### src/rtl/bit_serial_subtractor.sv
// Bit-serial unsigned subtractor: one bit per clock, LSB first. The result appears WIDTH+1 cycles after start.
// A start is ignored while busy. In DONE, a start is accepted directly, so operations can run back-to-back.
module bit_serial_subtractor #(
  parameter int WIDTH = 8
) (
  input  logic             clk,
  input  logic             rst_n,
  input  logic             start,
  input  logic [WIDTH-1:0] a,
  input  logic [WIDTH-1:0] b,
  output logic             busy,
  output logic             done,
  output logic [WIDTH-1:0] diff,
  output logic             borrow
);

  localparam int CW = (WIDTH > 2) ? $clog2(WIDTH) : 1;
  localparam logic [CW-1:0] LAST = CW'(WIDTH - 1);

  typedef enum logic [1:0] {
    IDLE = 2'd0,
    RUN  = 2'd1,
    DONE = 2'd2
  } state_t;

  state_t           state_q, state_d;
  logic [WIDTH-1:0] a_q, a_d;
  logic [WIDTH-1:0] b_q, b_d;
  logic [WIDTH-1:0] res_q, res_d;
  logic [WIDTH-1:0] diff_q, diff_d;
  logic             br_q, br_d;
  logic             borrow_q, borrow_d;
  logic [CW-1:0]    cnt_q, cnt_d;

  logic bit_d;
  logic bit_br;

  // Full-subtractor cell applied to the current LSBs.
  assign bit_d  = a_q[0] ^ b_q[0] ^ br_q;
  assign bit_br = (~a_q[0] & b_q[0]) | (~(a_q[0] ^ b_q[0]) & br_q);

  always_comb begin
    state_d  = state_q;
    a_d      = a_q;
    b_d      = b_q;
    res_d    = res_q;
    br_d     = br_q;
    cnt_d    = cnt_q;
    diff_d   = diff_q;
    borrow_d = borrow_q;

    unique case (state_q)
      IDLE, DONE: begin
        if (start) begin
          a_d     = a;
          b_d     = b;
          res_d   = '0;
          br_d    = 1'b0;
          cnt_d   = '0;
          state_d = RUN;
        end else begin
          state_d = IDLE;
        end
      end
      RUN: begin
        a_d   = a_q >> 1;
        b_d   = b_q >> 1;
        res_d = {bit_d, res_q[WIDTH-1:1]};
        br_d  = bit_br;
        cnt_d = cnt_q + 1'b1;
        if (cnt_q == LAST) begin
          diff_d   = {bit_d, res_q[WIDTH-1:1]};
          borrow_d = bit_br;
          state_d  = DONE;
        end
      end
      default: state_d = IDLE;
    endcase
  end

  always_ff @(posedge clk or negedge rst_n) begin
    if (!rst_n) begin
      state_q  <= IDLE;
      a_q      <= '0;
      b_q      <= '0;
      res_q    <= '0;
      br_q     <= 1'b0;
      cnt_q    <= '0;
      diff_q   <= '0;
      borrow_q <= 1'b0;
    end else begin
      state_q  <= state_d;
      a_q      <= a_d;
      b_q      <= b_d;
      res_q    <= res_d;
      br_q     <= br_d;
      cnt_q    <= cnt_d;
      diff_q   <= diff_d;
      borrow_q <= borrow_d;
    end
  end

  // Status outputs come straight from the state register, so reset clears them asynchronously.
  assign busy   = (state_q == RUN);
  assign done   = (state_q == DONE);
  assign diff   = diff_q;
  assign borrow = borrow_q;

endmodule

### config.mk
export PLATFORM = ihp-sg13g2
export DESIGN_NAME = bit_serial_subtractor
export DESIGN_NICKNAME = d
export VERILOG_FILES = /design/src/rtl/bit_serial_subtractor.sv
export SDC_FILE = /design/constraint.sdc
export NUM_CORES = 1
export LEC_CHECK = 0
export ABC_CLOCK_PERIOD_IN_PS = 1100
export CAP_MARGIN = 20
export CORE_MARGIN = 25
export CORE_UTILIZATION = 40
export DETAILED_ROUTE_END_ITERATION = 8
export DONT_BUFFER_PORTS = 1
export GPL_TIMING_DRIVEN = 1
export PLACE_DENSITY = 0.64
export SKIP_LAST_GASP = 1
export SLEW_MARGIN = 15
export SYNTH_ARGS = -nofsm -noshare
export SYNTH_HDL_FRONTEND = slang
export SYNTH_SLANG_ARGS = --single-unit
export TNS_END_PERCENT = 50
### constraint.sdc
create_clock -name clk -period 1.1 [get_ports clk]
set_clock_uncertainty 0.15 [all_clocks]
set_input_delay 0 -clock clk [delete_from_list [all_inputs] [get_ports clk]]
set_output_delay 0 -clock clk [all_outputs]
set_load 0.1 [all_outputs]
==> results.json <==
{
  "cp.buffers_inverters": 1,
  "fmax_mhz": 947.9,
  "seq_area_frac_synth": 0.6042,
  "hold_violations": 0,
  "synthTopCellsByCount": "38 x dfrbpq_1, 37 x mux2_1, 14 x o21ai_1",
  "synth_most_common_cell": "dfrbpq_1",
  "dr_wl_metal4_microns": 57,
  "setup_violations": 0,
  "drive_above_1_share": 0.2011,
  "worstMarginPinSlew_ps": 218.5,
  "endpoint_kind": "flop",
  "critPathLaunchType": "flop",
  "layout_setup_ws_ps": 45.09,
  "path_max_fanout": 6,
  "netSwitchingFraction": 0.3048,
  "crit_chain": "nand2b_2 -> buf_1 -> mux2_1 -> mux2_1",
  "path_clk_slew_ps": 40,
  "synth_area_sq_um": 3081,
  "power_density_nw_per_um2": 1505,
  "synth_cell_types": 22,
  "avgSynthCellArea_sq_um": 23.34,
  "clock_sinks": 38,
  "ios": 30,
  "synthCells": 132,
  "power.internal_mw": 3.916,
  "grt_max_degree": 39,
  "cp.arrival_ps": 1020,
  "initial_core_util": 0.4264,
  "synth_nets": 151,
  "ys_top_cells_by_area": "dfrbpq_1 60%, mux2_1 22%, o21ai_1 4.1%",
  "avgViaCountPerCell": 6.134,
  "finalCriticalPeriod_ps": 1055,
  "clock_latency_ps": 230,
  "pwr-share-clk": 0.109,
  "die_w_microns": 137.8,
  "syn_to_final_growth_pct": 21.50,
  "taps": 0,
  "post-route-period-util": 0.9590,
  "final_antenna_net_count": 0,
  "grt_pass1_vias": 1209,
  "rsz0062_at_grt": "no",
  "synth_top_area_share": 0.6042,
  "clockBufferDepth": 2,
  "cpLargestDelayFamily": "multiplexers",
  "fp.dieH_microns": 137.8,
  "antenna_found_initial": 0,
  "grtUsageTotal": 0.04018,
  "yosysWarningCount": 1,
  "fin_tns_setup_ps": 0,
  "combinationalPowerShare": 0.375,
  "worst_ir_drop_vdd_uv": 7653,
  "critPathMostFrequentCell": "mux2_1",
  "diodes": 0,
  "min_path_cells": 3,
  "core_area_sq_um": 7225,
  "cts_inserted_buffers": 9,
  "drv_cap": 0,
  "r2r_cells": 4,
  "max_slew_margin": 0.9129,
  "wl_metal3_mm": 2.171,
  "wl_metal2_mm": 3.054,
  "hold_path_end": "a_q[7]$_DFFE_PN0P_",
  "drc": 0,
  "cts_tree": "built",
  "first_iter_violations": 58,
  "reg2reg_to": "a_q[1]$_DFFE_PN0P_",
  "firstDrtPassIters": 4,
  "slew_viol_final": 0,
  "synth_seq_cells": 38,
  "fanout_violations": 1,
  "num_rows": 22,
  "r2r-start": "state_q[0]$_DFFE_PN0P_",
  "leakagePower_nw": 243.1,
  "dieArea_sq_um": 18980,
  "crit_type": "flop to flop",
  "root_buffer": "buf_4",
  "overflow": 0,
  "min_from": "a[7]",
  "p_switching_mw": 1.717,
  "yosysTopAreaCell": "dfrbpq_1",
  "cts-htree-levels": 3,
  "slowest_delay_ps": 200,
  "wl_mm": 5.282,
  "dpl.hpwl_mm": 3.855,
  "cts_setup_buffers": 0,
  "port-buffer-count": 0,
  "hold_class": "input pin to flop",
  "r2r_slack_ps": 50,
  "drt-wirelength-per-cell_microns": 29.51,
  "violations": "fanout limit",
  "globalplace.congestion": 0.4663,
  "grt_pass1_wl_mm": 8.330,
  "cp.required_ps": 1060,
  "cp_slowest_cell": "dfrbpq_2",
  "status": "finished with violations",
  "nets": 198,
  "vias": 1098,
  "seq_power_share": 0.516,
  "synth_ff_type": "dfrbpq_1",
  "preCtsSetupSlack_ps": 17.27
}
-- how the worst max path moves through the flow --
stage,from,end,cells after the start
final,state_q[0]$_DFFE_PN0P_,a_q[1]$_DFFE_PN0P_,4
after global routing,state_q[1]$_DFFE_PN0P_,diff[2]$_DFFE_PN0P_,6
after CTS,state_q[0]$_DFFE_PN0P_,diff[4]$_DFFE_PN0P_,6
after detailed placement,state_q[0]$_DFFE_PN0P_,diff[4]$_DFFE_PN0P_,6
after global placement,state_q[0]$_DFFE_PN0P_,b_q[5]$_DFFE_PN0P_,4
after floorplan,state_q[0]$_DFFE_PN0P_,borrow$_DFFE_PN0P_,6
-- through the flow --
| stage | util | total power, mW | area (sq um) | std cells | hold slack [ps] |
|---|---|---|---|---|---|
| after detailed placement | 0.4493 | 4.969 | 3246 | 149 | -46.99 |
| final | 0.5181 | 5.633 | 3743 | 179 | 95.85 |
| after floorplan | - | 4.475 | 3081 | 132 | -54.43 |
| after CTS | 0.5073 | 5.626 | 3665 | 177 | -259.7 |
| after global placement | 0.4493 | 4.915 | 3246 | 149 | -48.24 |
| after global routing | 0.5181 | 5.908 | 3743 | 179 | 94.20 |
-- kinds of logic (layout without fill, tap and decap cells) --
family / count (synthesis) / after routing / synth area share
AOI/OAI and AO/OA: 19 / 19 / 0.05713
xor gates and xnor gates: 2 / 2 / 0.009423
buffers and inverters: 13 / 60 / 0.04181
DFF: 38 / 38 / 0.6042
muxes: 37 / 37 / 0.2179
and+or+nand+nor: 23 / 23 / 0.06949
-- worst reg2reg max path, stage by stage (launching register included) --
cell,delay (ps)
dfrbpq_2,200
nand2b_2,100
buf_1,180
mux2_1,200
mux2_1,120
-- layout by cell type (no fill, tap or decap), types with 2 or more instances in the layout --
| cell type | synthesis | routed |
|---|---|---|
| inv_1 | 5 | 7 |
| dfrbpq_1 | 38 | 37 |
| o21ai_1 | 14 | 14 |
| buf_4 | 4 | 11 |
| nor2b_1 | 2 | 2 |
| nand3_1 | 6 | 6 |
| buf_1 | 0 | 4 |
| buf_2 | 2 | 14 |
| nand2_1 | 7 | 7 |
| nand2_2 | 2 | 2 |
| buf_8 | 0 | 3 |
| mux2_1 | 37 | 37 |
| a21oi_1 | 4 | 4 |
| dlygate4sd3_1 | 0 | 18 |
-- per-layer routing --
metal,vias up,track usage,part of all wire
Metal3,8,0.05826,0.41
Metal2,499,0.1081,0.58
Metal5,-,0,0
Metal1,591,-,-
Metal4,0,0,0.011
-- power groups by stage --
stage	logic (mW)	clock network, mW	registers (mW)
final	2.11	0.614	2.91
after floorplan	1.11	0	3.36
after global placement	2.00	0	2.91
after CTS	2.08	0.628	2.91
after detailed placement	2.04	0	2.93
after global routing	2.27	0.680	2.96
-- area by class of cell --
class	count	area [sq um]
fillers	400	3482
flip-flops and latches	38	1863
multi-input cells	81	1090
repair buffers	42	595.1
clock buffers	9	130.6
inverters	7	52.62
clock inverters	2	10.89
-- state kept, by name, indices dropped and copies added (netlist names) --
name and flops:
cnt_q 3, state_q 2, res_q 7, a_q 8, br_q 1, diff 8
borrow 1, b_q 8
-- repair_timing --
item | in CTS | in global routing
gates resized for setup | 0 | 5
endpoints found under the hold margin | 59 | 38
setup endpoints to repair | 0 | 19
hold buffers | 17 | 2
Note: power is estimated with default switching activity, not from simulation.
